--- src/rtl/poly_chord_player.sv ---
// poly_chord_player
//
// Polyphonic square-wave chord player. Each of NUM_VOICES voices holds a note and a
// duration countdown and produces a square tone. The tones are summed, saturated and
// registered into one signed audio sample. A sticky song-done flag blocks new notes and
// raises done_out once every voice has drained.
//
// Optional feature (compile-time macro POLY_CHORD_VOICE_MUTE_EN):
//   adds mute_in; a muted voice is left out of the mix but otherwise keeps running.
//
// Ports:
//   clk_in                 system clock
//   rst_in                 asynchronous active-high reset
//   note_in                per-voice note, voice i at [i*NOTE_W +: NOTE_W], 0 = rest
//   duration_in            per-voice duration, same packing
//   new_note_in            per-voice one-cycle load strobe
//   time_advance_in        elapsed time units
//   time_advance_ready_in  one-cycle strobe qualifying time_advance_in
//   song_done_in           end-of-song indication (level or pulse)
//   mute_in                per-voice mute (only with POLY_CHORD_VOICE_MUTE_EN)
//   audio_out              signed mixed sample, one cycle behind the voice state
//   voice_active_out       per-voice busy flags
//   done_out               song finished and all voices idle (sticky until reset)

module poly_chord_player #(
    parameter int unsigned NUM_VOICES   = 3,
    parameter int unsigned NOTE_W       = 6,
    parameter int unsigned DUR_W        = 6,
    parameter int unsigned PERIOD_SHIFT = 4,
    parameter int unsigned SAMPLE_W     = 8,
    parameter int unsigned AMPLITUDE    = 32
) (
    input  logic                         clk_in,
    input  logic                         rst_in,
    input  logic [NUM_VOICES*NOTE_W-1:0] note_in,
    input  logic [NUM_VOICES*DUR_W-1:0]  duration_in,
    input  logic [NUM_VOICES-1:0]        new_note_in,
    input  logic [DUR_W-1:0]             time_advance_in,
    input  logic                         time_advance_ready_in,
    input  logic                         song_done_in,
`ifdef POLY_CHORD_VOICE_MUTE_EN
    input  logic [NUM_VOICES-1:0]        mute_in,
`endif
    output logic signed [SAMPLE_W-1:0]   audio_out,
    output logic [NUM_VOICES-1:0]        voice_active_out,
    output logic                         done_out
);

    // Tone counter must hold ((2^NOTE_W) << PERIOD_SHIFT) - 1.
    localparam int unsigned CNT_W = NOTE_W + PERIOD_SHIFT;

    localparam logic signed [31:0] AMP_POS = 32'(AMPLITUDE);
    localparam logic signed [31:0] AMP_NEG = -32'(AMPLITUDE);
    localparam logic signed [31:0] SAT_MAX = (32'sd1 <<< (SAMPLE_W - 1)) - 32'sd1;
    localparam logic signed [31:0] SAT_MIN = -(32'sd1 <<< (SAMPLE_W - 1));

    typedef enum logic {
        StIdle,
        StPlaying
    } voice_state_t;

    logic                       r_song_done;
    logic                       r_done;
    logic signed [SAMPLE_W-1:0] r_audio;

    logic                       w_song_done;
    logic                       w_all_idle;
    logic [NUM_VOICES-1:0]      w_active;
    logic [NUM_VOICES-1:0]      w_mute;
    logic signed [31:0]         w_contrib [NUM_VOICES];
    logic signed [31:0]         w_sum;
    logic signed [SAMPLE_W-1:0] w_sample;

    // Including the live input lets a song_done_in that arrives while everything is idle
    // raise done_out on the very next edge, and keeps a same-cycle load from racing it.
    assign w_song_done = r_song_done | song_done_in;
    assign w_all_idle  = ~|w_active;

`ifdef POLY_CHORD_VOICE_MUTE_EN
    assign w_mute = mute_in;
`else
    assign w_mute = '0;
`endif

    for (genvar gi = 0; gi < NUM_VOICES; gi++) begin : g_voice
        voice_state_t      r_state;
        logic [NOTE_W-1:0] r_note;
        logic [DUR_W-1:0]  r_remain;
        logic [CNT_W-1:0]  r_tone_cnt;
        logic              r_level;

        logic [NOTE_W-1:0] w_note_slice;
        logic [DUR_W-1:0]  w_dur_slice;
        logic              w_load;
        logic [CNT_W:0]    w_half;
        logic              w_wrap;
        logic [DUR_W-1:0]  w_step;

        assign w_note_slice = note_in[gi*NOTE_W +: NOTE_W];
        assign w_dur_slice  = duration_in[gi*DUR_W +: DUR_W];
        assign w_load       = new_note_in[gi] & ~w_song_done;

        // Half period in cycles: (note + 1) << PERIOD_SHIFT.
        assign w_half = ((CNT_W + 1)'(r_note) + (CNT_W + 1)'(1)) << PERIOD_SHIFT;
        assign w_wrap = ({1'b0, r_tone_cnt} == (w_half - (CNT_W + 1)'(1)));

        // Clamp the advance so the countdown stops at zero instead of wrapping.
        assign w_step = (time_advance_in < r_remain) ? time_advance_in : r_remain;

        always_ff @(posedge clk_in or posedge rst_in) begin
            if (rst_in) begin
                r_state    <= StIdle;
                r_note     <= '0;
                r_remain   <= '0;
                r_tone_cnt <= '0;
                r_level    <= 1'b0;
            end else begin
                case (r_state)
                    StIdle: begin
                        if (w_load && (w_dur_slice != '0)) begin
                            r_state    <= StPlaying;
                            r_note     <= w_note_slice;
                            r_remain   <= w_dur_slice;
                            r_tone_cnt <= '0;
                            r_level    <= 1'b1;
                        end
                    end
                    StPlaying: begin
                        if (w_load) begin
                            // Retrigger restarts the tone from the high half; a zero
                            // duration silences the voice instead.
                            if (w_dur_slice != '0) begin
                                r_note     <= w_note_slice;
                                r_remain   <= w_dur_slice;
                                r_tone_cnt <= '0;
                                r_level    <= 1'b1;
                            end else begin
                                r_state  <= StIdle;
                                r_remain <= '0;
                            end
                        end else begin
                            if (r_note != '0) begin
                                if (w_wrap) begin
                                    r_tone_cnt <= '0;
                                    r_level    <= ~r_level;
                                end else begin
                                    r_tone_cnt <= r_tone_cnt + 1'b1;
                                end
                            end
                            if (time_advance_ready_in) begin
                                r_remain <= r_remain - w_step;
                                // remain is never 0 while playing, so this only fires
                                // when the advance uses up the rest of the note.
                                if (r_remain == w_step) begin
                                    r_state <= StIdle;
                                end
                            end
                        end
                    end
                    default: r_state <= StIdle;
                endcase
            end
        end

        assign w_active[gi] = (r_state == StPlaying);

        assign w_contrib[gi] = (w_active[gi] && (r_note != '0) && !w_mute[gi])
                             ? (r_level ? AMP_POS : AMP_NEG)
                             : 32'sd0;
    end

    // Mix at full width, then saturate into the sample range.
    always_comb begin
        w_sum = '0;
        for (int i = 0; i < NUM_VOICES; i++) begin
            w_sum = w_sum + w_contrib[i];
        end
        if (w_sum > SAT_MAX) begin
            w_sample = SAT_MAX[SAMPLE_W-1:0];
        end else if (w_sum < SAT_MIN) begin
            w_sample = SAT_MIN[SAMPLE_W-1:0];
        end else begin
            w_sample = w_sum[SAMPLE_W-1:0];
        end
    end

    always_ff @(posedge clk_in or posedge rst_in) begin
        if (rst_in) begin
            r_song_done <= 1'b0;
            r_done      <= 1'b0;
            r_audio     <= '0;
        end else begin
            r_song_done <= w_song_done;
            r_done      <= r_done | (w_song_done & w_all_idle);
            r_audio     <= w_sample;
        end
    end

    assign audio_out        = r_audio;
    assign voice_active_out = w_active;
    assign done_out         = r_done;

endmodule

--- config.mk ---
export PLATFORM = asap7
export DESIGN_NAME = poly_chord_player
export DESIGN_NICKNAME = d
export VERILOG_FILES = /design/src/rtl/poly_chord_player.sv
export SDC_FILE = /design/constraint.sdc
export NUM_CORES = 1
export LEC_CHECK = 0
export BUFFER_PORTS_ARGS = -buffer_cell BUFx4_ASAP7_75t_R
export CORE_MARGIN = 1
export CORE_UTILIZATION = 30
export CORNER = BC
export CTS_CLUSTER_DIAMETER = 25
export DETAILED_ROUTE_END_ITERATION = 7
export SLEW_MARGIN = 0
export SYNTH_ARGS = -nofsm -noshare
export SYNTH_HDL_FRONTEND = slang
export SYNTH_SLANG_ARGS = --single-unit
--- constraint.sdc ---
# times in ps, capacitances in fF
create_clock -name clk_in -period 232 [get_ports clk_in]
set_clock_uncertainty 10 [all_clocks]
set_input_delay 46.4 -clock clk_in [delete_from_list [all_inputs] [get_ports clk_in]]
set_output_delay 46.4 -clock clk_in [all_outputs]
set_load 0.5 [all_outputs]
--- asap7_excerpts/config.mk ---
# Excerpt of asap7/config.mk
# A value set with ?= is a default, which the design's own settings replace.
export DONT_USE_CELLS          = *x1p*_ASAP7* *xp*_ASAP7*
export DONT_USE_CELLS          += SDF* ICG*
export IO_PLACER_H             ?= M4
export IO_PLACER_V             ?= M5
export MIN_ROUTING_LAYER       ?= M2
export MIN_CLK_ROUTING_LAYER   ?= M4
export MAX_ROUTING_LAYER       ?= M7
--- asap7_excerpts/tech.lef ---
# Excerpt of asap7/lef/asap7_tech_1x_201209.lef
LAYER M1
  TYPE ROUTING ;
  DIRECTION VERTICAL ;
  PITCH 0.036 ;
  WIDTH 0.018 ;
END M1
LAYER M2
  TYPE ROUTING ;
  DIRECTION HORIZONTAL ;
  WIDTH 0.018 ;
  PITCH 0.045 0.036 ;
END M2
LAYER M3
  TYPE ROUTING ;
  DIRECTION VERTICAL ;
  PITCH 0.036 ;
  WIDTH 0.018 ;
END M3
LAYER M4
  TYPE ROUTING ;
  DIRECTION HORIZONTAL ;
  PITCH 0.048 ;
  WIDTH 0.024 ;
END M4
LAYER M5
  TYPE ROUTING ;
  DIRECTION VERTICAL ;
  PITCH 0.048 ;
  WIDTH 0.024 ;
END M5
LAYER M6
  TYPE ROUTING ;
  DIRECTION HORIZONTAL ;
  PITCH 0.064 ;
  WIDTH 0.032 ;
END M6
LAYER M7
  TYPE ROUTING ;
  DIRECTION VERTICAL ;
  PITCH 0.064 ;
  WIDTH 0.032 ;
  TYPE ROUTING ;
  DIRECTION VERTICAL ;
END M7
# Excerpt of asap7/lef/asap7sc7p5t_28_R_1x_220121a.lef
SITE asap7sc7p5t
  CLASS CORE ;
  SIZE 0.054 BY 0.270 ;
END asap7sc7p5t
--- asap7_excerpts/setRC.tcl ---
# Excerpt of asap7/setRC.tcl
# Resistance in kohm and capacitance in fF, per um of wire. Final timing uses extracted values instead.
set_layer_rc -layer M2 -resistance 4.62311E-02 -capacitance 1.84542E-01
set_layer_rc -layer M3 -resistance 3.63251E-02 -capacitance 1.53955E-01
set_layer_rc -layer M4 -resistance 2.03083E-02 -capacitance 1.89434E-01
set_layer_rc -layer M5 -resistance 1.93005E-02 -capacitance 1.71593E-01
set_layer_rc -layer M6 -resistance 1.18619E-02 -capacitance 1.76146E-01
set_layer_rc -layer M7 -resistance 1.25311E-02 -capacitance 1.47030E-01
set_wire_rc -signal -resistance 3.23151E-02 -capacitance 1.73323E-01
set_wire_rc -clock -resistance 5.13971E-02 -capacitance 1.44549E-01
--- asap7_excerpts/cells.lib ---
/* Parts of the Liberty data used for synthesis and timing (excerpt, values as in the source). It
   holds, for a selection of cell families, the type with the most instances after synthesis (run
   1). Some cells of the worst setup path after synthesis (run 1) are included. Delay tables are
   given for some arcs of that path, cut to the rows and columns near its slews and loads. Of an
   arc's conditions, only those that set its delay on the path are kept. All files have the units
   and conditions of the first. Other cells, attributes and tables are omitted. */
/* asap7/lib/NLDM/asap7sc7p5t_AO_RVT_FF_nldm_211120.lib.gz */
library (asap7sc7p5t_AO_RVT_FF_nldm_211120) {
  delay_model : table_lookup;
  capacitive_load_unit (1,ff);
  leakage_power_unit : "1pW";
  time_unit : "1ps";
  voltage_unit : "1V";
  nom_temperature : 0;
  nom_voltage : 0.77;
  operating_conditions (PVT_0P77V_0C) {
    process : 1;
    temperature : 0;
    voltage : 0.77;
  }
  lu_table_template (delay_template_7x7_x1) {
    variable_1 : input_net_transition;
    variable_2 : total_output_net_capacitance;
  }
  cell (AO211x2_ASAP7_75t_R) {
    area : 0.23328;
    pin (Y) {
      direction : output;
      function : "(A1 * A2) + (B) + (C)";
      max_capacitance : 92.16;
      timing () {
        related_pin : "A1";
        timing_sense : positive_unate;
        timing_type : combinational;
        cell_rise (delay_template_7x7_x1) {
          index_1 ("20, 40, 80");
          index_2 ("1.44, 2.88");
          values ( \
            "24.9326, 27.627", \
            "30.0757, 32.8025", \
            "37.5559, 40.2999" \
          );
        }
      }
      timing () {
        related_pin : "B";
        timing_sense : positive_unate;
        timing_type : combinational;
        when : "(A1 * !A2 * !C)";
        cell_rise (delay_template_7x7_x1) {
          index_1 ("5, 10, 20");
          index_2 ("5.76, 11.52");
          values ( \
            "24.2706, 32.1995", \
            "25.663, 33.5975", \
            "28.7498, 36.6788" \
          );
        }
      }
    }
    pin (A1) {
      direction : input;
      capacitance : 0.99904;
    }
    pin (A2) {
      direction : input;
      capacitance : 0.946684;
    }
    pin (B) {
      direction : input;
      capacitance : 0.903784;
    }
    pin (C) {
      direction : input;
      capacitance : 0.944065;
    }
  }
  cell (AO21x1_ASAP7_75t_R) {
    area : 0.08748;
    leakage_power () {
      value : 82.0151;
    }
    pin (Y) {
      direction : output;
      function : "(A1 * A2) + (B)";
      max_capacitance : 46.08;
    }
    pin (A1) {
      direction : input;
      capacitance : 0.620008;
    }
    pin (A2) {
      direction : input;
      capacitance : 0.634173;
    }
    pin (B) {
      direction : input;
      capacitance : 0.634463;
    }
  }
}
/* asap7/lib/NLDM/asap7sc7p5t_INVBUF_RVT_FF_nldm_220122.lib.gz */
library (asap7sc7p5t_INVBUF_RVT_FF_nldm_211120) {
  lu_table_template (delay_template_7x7_x1) {
    variable_1 : input_net_transition;
    variable_2 : total_output_net_capacitance;
  }
  cell (BUFx6f_ASAP7_75t_R) {
    area : 0.1458;
    pin (Y) {
      direction : output;
      function : "A";
      max_capacitance : 184.32;
      timing () {
        related_pin : "A";
        timing_sense : positive_unate;
        timing_type : combinational;
        cell_rise (delay_template_7x7_x1) {
          index_1 ("5, 10");
          index_2 ("5.76, 11.52");
          values ( \
            "12.8783, 15.8158", \
            "14.4453, 17.3573" \
          );
        }
      }
    }
    pin (A) {
      direction : input;
      capacitance : 1.33316;
    }
  }
  cell (INVx1_ASAP7_75t_R) {
    area : 0.04374;
    leakage_power () {
      value : 32.6162;
    }
    pin (Y) {
      direction : output;
      function : "!A";
      max_capacitance : 46.08;
    }
    pin (A) {
      direction : input;
      capacitance : 0.683716;
    }
  }
}
/* asap7/lib/NLDM/asap7sc7p5t_OA_RVT_FF_nldm_211120.lib.gz */
library (asap7sc7p5t_OA_RVT_FF_nldm_211120) {
  lu_table_template (delay_template_7x7_x1) {
    variable_1 : input_net_transition;
    variable_2 : total_output_net_capacitance;
  }
  cell (OA31x2_ASAP7_75t_R) {
    area : 0.2187;
    pin (Y) {
      direction : output;
      function : "(A1 * B1) + (A2 * B1) + (A3 * B1)";
      max_capacitance : 92.16;
      timing () {
        related_pin : "A1";
        timing_sense : positive_unate;
        timing_type : combinational;
        cell_rise (delay_template_7x7_x1) {
          index_1 ("10, 20, 40, 80");
          index_2 ("2.88, 5.76, 11.52");
          values ( \
            "25.1763, 29.8385, 38.0545", \
            "28.122, 32.7643, 41.0009", \
            "33.5804, 38.0418, 46.3204", \
            "41.0814, 45.8251, 54.1132" \
          );
        }
      }
    }
    pin (A1) {
      direction : input;
      capacitance : 0.976859;
    }
    pin (A2) {
      direction : input;
      capacitance : 0.981166;
    }
    pin (A3) {
      direction : input;
      capacitance : 1.15869;
    }
    pin (B1) {
      direction : input;
      capacitance : 0.556164;
    }
  }
}
/* asap7/lib/NLDM/asap7sc7p5t_SIMPLE_RVT_FF_nldm_211120.lib.gz */
library (asap7sc7p5t_SIMPLE_RVT_FF_nldm_250407) {
  lu_table_template (delay_template_7x7) {
    variable_1 : input_net_transition;
    variable_2 : total_output_net_capacitance;
  }
  cell (AND2x2_ASAP7_75t_R) {
    area : 0.08748;
    cell_leakage_power : 91.3895;
    leakage_power () {
      value : 91.3895;
    }
    pin (Y) {
      direction : output;
      function : "(A * B)";
      max_capacitance : 92.16;
    }
    pin (A) {
      direction : input;
      capacitance : 0.565527;
    }
    pin (B) {
      direction : input;
      capacitance : 0.577011;
    }
  }
  cell (AND4x2_ASAP7_75t_R) {
    area : 0.11664;
    pin (Y) {
      direction : output;
      function : "(A * B * C * D)";
      max_capacitance : 92.16;
      timing () {
        related_pin : "A";
        timing_sense : positive_unate;
        timing_type : combinational;
        cell_rise (delay_template_7x7) {
          index_1 ("20, 40");
          index_2 ("2.88, 5.76");
          values ( \
            "30.9214, 36.2378", \
            "35.8135, 41.1713" \
          );
        }
      }
    }
    pin (A) {
      direction : input;
      capacitance : 0.656848;
    }
    pin (B) {
      direction : input;
      capacitance : 0.613642;
    }
    pin (C) {
      direction : input;
      capacitance : 0.611367;
    }
    pin (D) {
      direction : input;
      capacitance : 0.629098;
    }
  }
  cell (OR3x2_ASAP7_75t_R) {
    area : 0.10206;
    pin (Y) {
      direction : output;
      function : "(A) + (B) + (C)";
      max_capacitance : 92.16;
      timing () {
        related_pin : "B";
        timing_sense : positive_unate;
        timing_type : combinational;
        cell_fall (delay_template_7x7) {
          index_1 ("5, 10");
          index_2 ("1.44, 2.88");
          values ( \
            "23.9023, 26.8267", \
            "24.965, 27.8852" \
          );
        }
      }
    }
    pin (A) {
      direction : input;
      capacitance : 0.654571;
    }
    pin (B) {
      direction : input;
      capacitance : 0.613134;
    }
    pin (C) {
      direction : input;
      capacitance : 0.643408;
    }
  }
  cell (XOR2x1_ASAP7_75t_R) {
    area : 0.17496;
    pin (Y) {
      direction : output;
      function : "(A * !B) + (!A * B)";
      max_capacitance : 46.08;
      timing () {
        related_pin : "B";
        timing_sense : positive_unate;
        timing_type : combinational;
        when : "!A";
        cell_rise (delay_template_7x7) {
          index_1 ("5, 10, 20");
          index_2 ("1.44, 2.88, 5.76");
          values ( \
            "15.4472, 19.0917, 26.2504", \
            "16.7074, 20.405, 27.6365", \
            "18.7044, 22.4823, 29.8136" \
          );
        }
      }
    }
    pin (A) {
      direction : input;
      capacitance : 1.70045;
    }
    pin (B) {
      direction : input;
      capacitance : 1.69692;
    }
  }
  cell (XOR2x2_ASAP7_75t_R) {
    area : 0.16038;
    cell_leakage_power : 157.72;
    leakage_power () {
      value : 157.72;
    }
    pin (Y) {
      direction : output;
      function : "(A * !B) + (!A * B)";
      max_capacitance : 92.16;
    }
    pin (A) {
      direction : input;
      capacitance : 0.995826;
    }
    pin (B) {
      direction : input;
      capacitance : 1.08174;
    }
  }
}
/* asap7/lib/NLDM/asap7sc7p5t_SEQ_RVT_FF_nldm_220123.lib */
library (asap7sc7p5t_SEQ_RVT_FF_nldm_220123) {
  cell (DFFASRHQNx1_ASAP7_75t_R) {
    area : 0.37908;
    leakage_power () {
      value : 190.671;
    }
    pin (QN) {
      direction : output;
      function : "IQN";
      max_capacitance : 46.08;
    }
    pin (CLK) {
      direction : input;
      capacitance : 0.503152;
    }
    pin (D) {
      direction : input;
      capacitance : 0.623429;
    }
    pin (RESETN) {
      direction : input;
      capacitance : 0.802909;
    }
    pin (SETN) {
      direction : input;
      capacitance : 1.16446;
    }
    ff (IQN,IQNN) {
      clear : "!SETN";
      clocked_on : "CLK";
      next_state : "!D";
      preset : "!RESETN";
    }
  }
}
Use of the excerpt's cells after synthesis (run 1)
{"lib_cell": "DFFASRHQNx1", "n": 77, "area_um2": 29.189}
{"lib_cell": "INVx1", "n": 41, "area_um2": 1.793}
{"lib_cell": "XOR2x2", "n": 39, "area_um2": 6.255}
{"lib_cell": "AND2x2", "n": 39, "area_um2": 3.412}
{"lib_cell": "AO21x1", "n": 38, "area_um2": 3.324}
{"lib_cell": "OR3x2", "n": 3, "area_um2": 0.306}
{"lib_cell": "AO211x2", "n": 2, "area_um2": 0.467}
{"lib_cell": "OA31x2", "n": 2, "area_um2": 0.437}
{"lib_cell": "XOR2x1", "n": 2, "area_um2": 0.350}
{"lib_cell": "BUFx6f", "n": 2, "area_um2": 0.292}
{"lib_cell": "AND4x2", "n": 1, "area_um2": 0.117}
{"lib_cell": "types not in the excerpt (27)", "n": 294, "area_um2": 29.685}
{"lib_cell": "total", "n": 540, "area_um2": 75.626}

Slew, load and delay along the worst setup path after synthesis (run 1)
No wires, ideal clock.
{"block": "synth_launch", "kind": "input-to-reg", "input_arrival_ps": 46.4}
{"lib_cell": "BUFx6f", "arc": "A->Y", "edge_in_out": "rise->rise", "input_slew_ps": 0.0, "fanout": 9, "load_cap_fF": 8.44, "cell_delay_ps": 12.7}
{"lib_cell": "XOR2x1", "arc": "B->Y", "edge_in_out": "rise->rise", "input_slew_ps": 11.8, "fanout": 4, "load_cap_fF": 2.65, "cell_delay_ps": 20.2}
{"lib_cell": "AND4x2", "arc": "A->Y", "edge_in_out": "rise->rise", "input_slew_ps": 24.9, "fanout": 4, "load_cap_fF": 3.58, "cell_delay_ps": 33.4}
{"lib_cell": "AO211x2", "arc": "B->Y", "edge_in_out": "rise->rise", "input_slew_ps": 18.8, "fanout": 9, "load_cap_fF": 7.28, "cell_delay_ps": 30.5}
{"lib_cell": "OA31x2", "arc": "A1->Y", "edge_in_out": "rise->rise", "input_slew_ps": 26.3, "fanout": 5, "load_cap_fF": 5.15, "cell_delay_ps": 33.5}
{"lib_cell": "AO211x2", "arc": "A1->Y", "edge_in_out": "rise->rise", "input_slew_ps": 20.6, "fanout": 1, "load_cap_fF": 1.38, "cell_delay_ps": 25.0}
{"lib_cell": "OAI21x1", "arc": "B->Y", "edge_in_out": "rise->fall", "input_slew_ps": 9.4, "fanout": 1, "load_cap_fF": 0.61, "cell_delay_ps": 7.4}
{"lib_cell": "OR3x2", "arc": "B->Y", "edge_in_out": "fall->fall", "input_slew_ps": 8.3, "fanout": 1, "load_cap_fF": 0.62, "cell_delay_ps": 22.9}
{"block": "synth_path_end", "arrival_time_ps": 231.9, "required_ps": 216.4, "path_slack_ps": -15.6}

==> flow_summary_export.csv, run 1 <==
group,metric,value,unit
outcome,status,"completed",
sta,fmax,4330,MHz
global_route,grt_usage,5.88,%
die,pin_count,61,
setup_path,rr_worst_depth,7,
detailed_routing,wl_m2,683,um
clocking,cts.clk_slew.worst_paths,22,ps
synth,synthesis.area,75.6,sq um
sta,worst_slew_pin_slew,76.4,ps
finish,fin_area,97.4,sq um
synth,synth_cell_type_count,38,
min_path,hp-start,"note_in[8]",
clocking,clockRootBuffer,"BUFx4",
synth,netlist_top_cells_area,"DFFASRHQNx1, XOR2x2, AND2x2, AO21x1, NAND2x1",
sta,fin_crit_sh,99.6,%
sta,layout_setup_ws,0.907,ps
setup_path,slowest_stage,"DFFASRHQNx1",
min_path,min_path_cells,2,
global_route,grt_overflow,0,
power,pwr_density_cell,19400,mW/mm^2
detailed_routing,wl_per_cell,1.73,um
setup_path,worst_path_most_repeated_cell,"OA211x2",
die,die_w,17.9,um
placed_design,port_buffers,55,
synth,synthCells,540,
setup_path,crit_type,"reg -> reg",
sta,slew_viol_final,0,
finish,n_antenna_cell,0,
clocking,numCtsBuffers,9,
detailed_routing,dr.first_iter.drc_count,103,
clocking,cts.sinks,77,
detailed_routing,drtPass1Iterations,4,
flow_run,max_cap_viol_count,0,
finish,drive_gt1_share,46.2,%
synth,yosys_warnings,1,
synth,ys_seq_area_share,38.6,%
setup_path,startpoint,"g_voice[1].r_remain[0]",
detailed_routing,ant_nets,0,
sta,rsz0062_at_grt,"yes",
synth,synth.largest_area_cell,"DFFASRHQNx1",
global_route,first_global_vias,5196,
synth,synth_top_area_share,38.6,%
die,design.die.area,320,sq um
die,start_util,30.5,%
finish,fillers,1278,
placed_design,hpwl,1200,um
setup_path,cp_max_fo,4,
placed_design,place_congestion,0.550,
clocking,cts_buffer_depth,2,
finish,layout_commonest_cell,"BUFx3",
finish,area_growth,28.7,%
placed_design,placed_cell_area,94.8,sq um
clocking,cts_tree,"built",
setup_path,r2r_start,"g_voice[1].r_remain[0]",
sta,finalCriticalPeriod,231,ps
global_route,grt_pass1_wl,2470,um
setup_path,cp_cell_sequence,"OA22x2, OA211x2, OA211x2, OR3x1, XNOR2x2, OA211x2, AOI21x1",
placed_design,placed_cells,857,
setup_path,cp.required,258,ps
finish,fin_nets,806,
detailed_routing,drcViolationCount,0,
sta,setup_violations,0,
detailed_routing,vias,5477,
die,die_h,17.9,um
detailed_routing,wl,1520,um
clocking,htreeDepth,3,
detailed_routing,topRoutingLayerUsed,"M5",
min_path,hp-class,"in -> reg",
finish,final_cell_mix,"BUFx3, DFFASRHQNx1, TIEHIx1",
setup_path,end_kind,"register",
global_route,grt_max_degree,44,
sta,hold_violations,0,
sta,relSlewSlack,76.1,%
power,max-vdd-ir-drop,5.33,mV
power,p_leak,62.4,nW
clocking,clock_latency,50,ps
placed_design,place_ws,-10.4,ps
setup_path,critPathLaunchType,"register",
detailed_routing,wl_m3,692,um
die,rows,58,
detailed_routing,viasPerCell,6.25,
die,core,248,sq um
finish,final_cells,876,
detailed_routing,dr_wl_m4,109,um
setup_path,max_stage_delay,56,ps
synth,syn_avg_cell_area,0.140,sq um
setup_path,arrival,257,ps
power,fin_total_pwr,1.89,mW
synth,synth_seq_cells,77,
==> metal layers <==
| metal | vias up | GRT usage (%) |
|---|---|---|
| M2 | 3043 | 14.9 |
| M5 | 0 | 1.45 |
| M1 | 2180 | - |
| M4 | 39 | 1.90 |
| M3 | 215 | 10.7 |
| M6 | 0 | 0 |
| M7 | - | 0 |
==> cell families (layout without fill, tap and decap cells) <==
group                      count (synthesis)  after routing  synth area share, %
and+or+nand+nor                          196            196                 23.4
AOI/OAI and AO/OA                        129            129                 18.9
DFF                                       77             77                 38.6
buffers and inverters                     71            211                 5.53
xor gates and xnor gates                  52             52                 11.1
adders and majority gates                 13             13                 2.45
other                                      2             82                0.116
==> synth_stat cells <==
master       count
OA31x2           2
AO211x2          2
BUFx6f           2
OR4x1           16
BUFx3            1
NOR2x1          24
AO21x1          38
XOR2x1           2
OR2x2           22
TIELOx1          1
OR3x2            3
NAND2x1         32
OA21x2          26
OAI22x1          2
OR3x1           27
AND4x1           6
BUFx4f           1
OR5x1            2
OAI21x1         19
INVx1           41
NOR3x1           1
AO32x1           6
OA211x2         14
OA22x2           2
AOI21x1         11
TIEHIx1          1
AO221x1          2
AO22x1           3
BUFx2           26
AND4x2           1
XNOR2x2         11
XOR2x2          39
AOI22x1          2
AND3x1          23
DFFASRHQNx1     77
AND2x2          39
MAJx2           11
FAx1             2
==> area by class of cell <==
type | instances | area (sq um) | area share, %
clock buffer | 12 | 1.62 | 1.66
clock inverter | 4 | 0.598 | 0.614
tie | 82 | 3.59 | 3.68
multi-input combinational | 390 | 42.5 | 43.7
sequential | 77 | 29.2 | 30.0
inverter | 41 | 1.81 | 1.86
tap | 116 | 3.38 | 3.47
timing repair buffer | 154 | 14.7 | 15.1
==> sequential cells by signal, summed over array words and instances (netlist names) <==
register / cells
done_out: 1
g_voice.r_tone_cnt: 30
g_voice.r_level: 3
g_voice.r_state: 3
audio_out: 3
g_voice.r_remain: 18
g_voice.r_note: 18
r_song_done: 1
==> path summary, 6_finish.rpt <==
| check | slack [ps] | endpoint |
|---|---|---|
| max reg2reg | 0.9 | g_voice[1].r_remain[4] |
| min | 4 | g_voice[1].r_note[2] |
| min in group asynchronous | 9 | g_voice[2].r_note[2] |
| max | 0.9 | g_voice[1].r_remain[4] |
| min reg2reg | 35 | g_voice[0].r_remain[2] |
| max in group asynchronous | 178 | g_voice[1].r_tone_cnt[4] |
==> stage by stage <==
stage | TNS (ps) | hold WS [ps] | util (%)
2_1_floorplan | -23.6 | 31.3 | -
3_3_place_gp | -81.7 | 35.0 | 38.2
3_5_place_dp | -93.1 | 35.3 | 38.2
4_1_cts | 0 | 2.52 | 39.2
5_1_grt | -22.7 | 0.480 | 39.3
6_report | 0 | 3.50 | 39.3
==> worst max-delay path: cells and delay by family, from the launching register on <==
family,cells,cell delay (ps)
flip-flops,1,56
XOR/XNOR,1,19
AND/OR/NAND/NOR,1,25
AO/OA/AOI/OAI,5,107
==> repair_timing <==
action | 4_1_cts | 5_1_grt
pin swaps | 6 | 7
setup buffers | 1 | 2
cloned | 0 | 0
resized for setup | 0 | 3
hold buffers | 0 | 0
endpoints found under the setup margin | 2 | 8
==> power by group <==
| part | internal [mW] | leakage (nW) | switching [mW] |
|---|---|---|---|
| registers | 0.511 | 8.71 | 0.101 |
| clock network | 0.193 | 1.68 | 0.204 |
| logic | 0.523 | 52.0 | 0.354 |
Note: power is estimated with default switching activity, not from simulation.
==> run 2, diff against run 1 <==
- CORE_UTILIZATION: 30 -> 32
- clock period: 232 -> 285 ps (I/O delays scaled with it)
==> run 2 against run 1 <==
Against the previous run:
- sequential cell count is the same
- worst setup slack gained 28 ps
- count of clock-buffer cells in the layout grew 1
- global-route usage grew 0.23 points
- final cell count shrank 10%
- critical path depth is the same
- combinational power shrank 35%
- non-clock buffer count shrank 85
- clock power shrank 25%
- largest power group unchanged
==> flow_summary_export.csv, run 2 (synthesis gave the netlist of run 1 again) <==
group,metric,value,unit
min_path,hp-class,"in -> reg",
power,max-vdd-ir-drop,4.49,mV
setup_path,cp.required,313,ps
clocking,cts_buffer_depth,2,
placed_design,placed_cell_area,86.9,sq um
clocking,htreeDepth,3,
die,die_h,17.4,um
detailed_routing,dr.first_iter.drc_count,120,
flow_run,max_cap_viol_count,0,
global_route,grt_usage,6.11,%
sta,fmax,3900,MHz
die,pin_count,61,
detailed_routing,wl_per_cell,1.89,um
min_path,holdPathEnd,"g_voice[1].r_note[0]",
clocking,holdBufCountCts,0,
die,core,232,sq um
die,die_w,17.4,um
detailed_routing,drtPass1Iterations,4,
finish,n_antenna_cell,0,
placed_design,place_congestion,0.545,
setup_path,end_kind,"register",
sta,slew_viol_final,0,
finish,fillers,1084,
die,rows,56,
clocking,cts_repair_resize_count,0,
clocking,cts_tree,"built",
sta,finalCriticalPeriod,256,ps
clocking,cts.clk_slew.worst_paths,20,ps
detailed_routing,ant_nets,0,
detailed_routing,drcViolationCount,0,
sta,fin_setup_tns,0,ps
placed_design,hpwl,1150,um
detailed_routing,viasPerCell,6.73,
global_route,grt_max_degree,78,
finish,final_cell_mix,"DFFASRHQNx1, TIEHIx1, BUFx4",
min_path,min_path_cells,2,
setup_path,r2r_end,"g_voice[1].r_tone_cnt[9]",
sta,worst_slew_pin_slew,114,ps
power,fin_total_pwr,1.38,mW
sta,setup_violations,0,
sta,relSlewSlack,64.4,%
sta,hold_violations,0,
detailed_routing,wl,1480,um
setup_path,arrival,284,ps
outcome,status,"completed",
finish,area_growth,17.4,%
clocking,numCtsBuffers,9,
global_route,first_global_vias,4900,
setup_path,crit_type,"reg -> reg",
finish,fin_nets,721,
global_route,grt_pass1_wl,2410,um
die,start_util,32.6,%
finish,largestRegisters,"g_voice.r_tone_cnt (30), g_voice.r_note (18), g_voice.r_remain (18)",
setup_path,rr_worst_depth,7,
power,pwr_density_cell,15600,mW/mm^2
clocking,cts.sinks,77,
die,design.die.area,302,sq um
sta,fin_crit_sh,89.9,%
min_path,hp-start,"note_in[6]",
setup_path,cp_max_fo,6,
finish,top_register,"g_voice.r_tone_cnt",
clocking,clockRootBuffer,"BUFx4",
clocking,postCtsSetupBuffers,0,
finish,fin_area,88.8,sq um
setup_path,reg2reg_slack,29,ps
clocking,clock_latency,49,ps
finish,largest_reg_flops,30,
setup_path,r2r_start,"g_voice[1].r_tone_cnt[0]",
detailed_routing,vias,5289,
power,p_leak,52.0,nW
sta,rsz0062_at_grt,"no",
finish,drive_gt1_share,38.1,%
placed_design,port_buffers,55,
global_route,grt_overflow,0,
setup_path,critPathLaunchType,"register",
-- run 2: changes by cell type in the layout (fill, tap and decap cells not counted), sizes merged --
cell     delta
CKINVDC     -1
BUF        -84
INV         -1
-- run 2: worst max-delay path by stage --
stage,startpoint,slack [ps],end
after floorplan,time_advance_in[4],27,g_voice[2].r_remain[4]
after global placement,time_advance_in[4],18,g_voice[2].r_remain[2]
after detailed placement,time_advance_in[4],15,g_voice[2].r_remain[2]
after CTS,g_voice[1].r_tone_cnt[0],29,g_voice[1].r_tone_cnt[9]
after global routing,g_voice[1].r_tone_cnt[0],23,g_voice[1].r_tone_cnt[9]
final,g_voice[1].r_tone_cnt[0],29,g_voice[1].r_tone_cnt[9]
-- run 2: metal layers --
layer,track usage (%),wire (um),up-vias
M7,0,0,-
M5,2.00,46,0
M6,0,0,0
M4,1.71,115,38
M1,-,-,2009
M2,14.6,611,3014
M3,11.6,710,228
-- run 2: worst max-delay path, cell delays in order (launching register included) --
cell         delay, ps
DFFASRHQNx1         57
OR4x1               42
OR2x2               23
OR3x1               21
AO21x1              24
OR3x1               27
XOR2x2              26
AND2x2              14
-- run 2: cell type report --
cell class	count	area (sq um)	area share (%)
Inverter	41	1.81	2.04
Clock inverter	2	0.175	0.197
Timing Repair Buffer	69	6.90	7.77
Tie cell	82	3.59	4.04
Tap cell	112	3.27	3.68
Clock buffer	13	1.68	1.89
Sequential cell	77	29.2	32.9
Multi-Input combinational cell	390	42.2	47.5
-- run 2: where the power goes --
part	leakage, nW	switching (mW)	total (mW)	internal (mW)
sequential	8.71	0.100	0.517	0.417
clock	1.50	0.147	0.298	0.151
combinational	41.8	0.243	0.568	0.325
-- run 2: per-stage QoR --
step	utilization, %	instances	setup WS (ps)	hold slack (ps)
after CTS	38.3	786	28.8	14.9
after global placement	37.5	771	18.1	34.4
after detailed placement	37.5	771	15.5	35.6
after floorplan	-	620	26.8	31.3
after global routing	38.3	786	23.5	12.4
final	38.3	786	28.8	15.6
==> run 3, diff against run 2 <==
- ABC_AREA: default -> 1
==> run 3 against run 2 <==
Against the previous run:
- combinational power is 68% higher
- clock power down 12%
- synthesized area increased by 9.2%
- power increased by 30%
- worst setup slack better by 2.7 ps
- sequential power grew 13%
- non-clock buffer count rose by 4
- register-to-register slack better by 3 ps
- count of clock-buffer cells in the layout down 3
- critical path depth up 4
- critical endpoint is now g_voice[0].r_remain[4]
- highest routed layer unchanged
==> flow_summary_export.csv, run 3 <==
group,metric,value,unit
global_route,first_global_vias,5357,
finish,layout_commonest_cell,"INVx1",
finish,area_growth,16.7,%
finish,drive_gt1_share,26.0,%
flow_run,max_cap_viol_count,0,
finish,largestRegisters,"g_voice.r_tone_cnt (30), g_voice.r_note (18), g_voice.r_remain (18)",
synth,synth_seq_cells,77,
power,p_leak,53.0,nW
placed_design,port_buffers,55,
synth,synth_most_common_cell,"INVx1",
finish,final_cell_mix,"INVx1, DFFASRHQNx1, TIEHIx1",
setup_path,arrival,281,ps
clocking,htreeDepth,3,
setup_path,slowest_stage,"DFFASRHQNx1",
clocking,cts.sinks,77,
min_path,min_path_cells,2,
synth,ys_seq_area_share,35.4,%
die,die_h,18.1,um
finish,n_antenna_cell,0,
detailed_routing,drcViolationCount,0,
global_route,grt_max_degree,36,
setup_path,end_kind,"register",
global_route,grt_overflow,0,
sta,hold_slack,13.1,ps
setup_path,critPathBufInv,1,
sta,fmax,3940,MHz
clocking,cts_tree,"built",
global_route,grt_usage,6.17,%
setup_path,path_delay_family,"simple AND/OR/NAND/NOR gates",
synth,synth_top_area_share,35.4,%
power,pwr_density_cell,18700,mW/mm^2
finish,top_register,"g_voice.r_tone_cnt",
finish,fin_nets,842,
clocking,postCtsSetupBuffers,0,
detailed_routing,drtPass1Iterations,3,
die,pin_count,61,
synth,synthArstFlopShare,100,%
finish,largest_reg_flops,30,
detailed_routing,dr_wl_m4,79,um
sta,fin_crit_sh,89.0,%
finish,fillers,1343,
setup_path,crit_type,"reg -> reg",
placed_design,placed_cell_area,94.8,sq um
synth,synthCells,649,
sta,fin_setup_tns,0,ps
min_path,holdPathEnd,"g_voice[0].r_note[2]",
detailed_routing,viasPerCell,6.18,
sta,setup_violations,0,
finish,fin_area,96.3,sq um
synth,synth.largest_area_cell,"DFFASRHQNx1",
clocking,numCtsBuffers,9,
min_path,hp-class,"in -> reg",
clocking,clock_latency,49,ps
finish,seqCellArea,29.2,sq um
outcome,status,"completed",
die,core,255,sq um
power,internal_power,0.970,mW
synth,synthesis.area,82.6,sq um
clocking,cts_buffer_depth,2,
die,design.die.area,326,sq um
detailed_routing,wl,1600,um
synth,yosys_warnings,1,
detailed_routing,wl_per_cell,1.75,um
synth,netlist_top_cells_area,"DFFASRHQNx1, NOR2x1, NAND2x1, AO21x1, INVx1",
detailed_routing,vias,5649,
min_path,hp-start,"note_in[2]",
setup_path,cp_max_fo,10,
setup_path,critPathLaunchType,"register",
detailed_routing,ant_nets,0,
clocking,cts.clk_slew.worst_paths,21,ps
synth,synth_common_cells,"INVx1, DFFASRHQNx1, NOR2x1",
sta,worst_slew_pin_slew,91.8,ps
power,switchingPower,0.829,mW
placed_design,hpwl,1300,um
synth,syn_avg_cell_area,0.127,sq um
setup_path,r2r_end,"g_voice[0].r_remain[4]",
setup_path,reg2reg_slack,31,ps
clocking,cts_repair_resize_count,0,
power,power_frac_comb,53.0,%
sta,hold_violations,0,
synth,synth_cell_type_count,41,
power,p_seq_share,32.5,%
sta,finalCriticalPeriod,254,ps
synth,synthFlopType,"DFFASRHQNx1",
die,start_util,32.4,%
clocking,clockRootBuffer,"BUFx4",
setup_path,cp_cell_sequence,"XNOR2x1, NOR2x1, NAND2x1, NOR2x2, NOR2x2, NAND2x2, INVx2, AOI21x1, OAI21x1, AOI21x1, OAI21x1",
sta,slew_viol_final,0,
sta,relSlewSlack,71.3,%
sta,rsz0062_at_grt,"no",
power,p_sw_share,46.1,%
clocking,holdBufCountCts,0,
die,rows,59,
placed_design,place_congestion,0.534,
power,max-vdd-ir-drop,3.98,mV
setup_path,r2r_start,"g_voice[0].r_remain[2]",
detailed_routing,dr.first_iter.drc_count,97,
setup_path,cp.required,313,ps
setup_path,max_stage_delay,60,ps
die,die_w,18.1,um
power,clockPowerShare,14.5,%
global_route,grt_pass1_wl,2580,um
setup_path,rr_worst_depth,11,
finish,multi_input_area,46.3,sq um
detailed_routing,wl_m2,695,um
detailed_routing,wl_m3,777,um
[run 3: cell count changes after synthesis, moves of 16 or more]
cell and delta:
XOR2x2 -30, NAND2x1 +25, AND3x1 +24, NOR2x1 +35, OAI21x1 +16, AOI21x1 +17, INVx1 +65, OR3x1 -27
AO21x1 +17
[run 3: worst max path at each step]
| stage | end | cells past startpoint | slack, ps | from |
|---|---|---|---|---|
| 3_5_place_dp | g_voice[2].r_remain[5] | 12 | 11 | time_advance_in[4] |
| 4_1_cts | g_voice[0].r_remain[4] | 11 | 30 | g_voice[0].r_remain[2] |
| 6_report | g_voice[0].r_remain[4] | 11 | 31 | g_voice[0].r_remain[2] |
| 5_1_grt | g_voice[0].r_remain[4] | 11 | 18 | g_voice[0].r_remain[2] |
| 2_1_floorplan | g_voice[2].r_remain[5] | 12 | 35 | time_advance_in[4] |
| 3_3_place_gp | g_voice[0].r_remain[5] | 10 | 13 | time_advance_in[4] |
[run 3: cell families after synthesis]
family | after synthesis | share of synthesized area (%)
AND/OR/NAND/NOR | 235 | 27.1
adder cells (fa/ha/maj) | 6 | 1.13
other | 2 | 0.106
flip-flops | 77 | 35.4
buffers and inverters | 133 | 8.39
XOR/XNOR | 33 | 6.48
AO/OA/AOI/OAI | 163 | 21.4
[run 3: final cells by class]
class	instances	share of cell area, %
multi-input combinational	437	48.1
sequential	77	30.3
timing repair buffer	73	7.52
inverter	111	5.18
tie	82	3.72
tap	118	3.57
clock buffer	10	1.03
clock inverter	6	0.575
[run 3: stage by stage]
stage / setup WS [ps] / utilization (%) / power, mW / cells
floorplan: 35.0 / - / 1.45 / 729
global route: 18.0 / 37.8 / 1.87 / 914
finish: 31.5 / 37.8 / 1.80 / 914
CTS: 30.3 / 37.8 / 1.81 / 914
global placement: 12.9 / 37.2 / 1.55 / 898
detailed placement: 11.2 / 37.2 / 1.55 / 898
[run 3: layer usage]
metal	share of wire [%]	global-route usage, %	vias up
M7	0	0	-
M6	0	0	0
M5	2.6	1.83	0
M4	5.0	1.47	41
M3	49	12.2	186
M2	44	14.7	3138
M1	-	-	2284
[run 3: power by group through the flow]
stage / clock network [mW] / registers [mW] / logic [mW]
2_1_floorplan: 0 / 0.576 / 0.875
3_3_place_gp: 0 / 0.596 / 0.955
3_5_place_dp: 0 / 0.594 / 0.958
4_1_cts: 0.264 / 0.586 / 0.959
5_1_grt: 0.277 / 0.593 / 1.00
6_report: 0.261 / 0.585 / 0.954
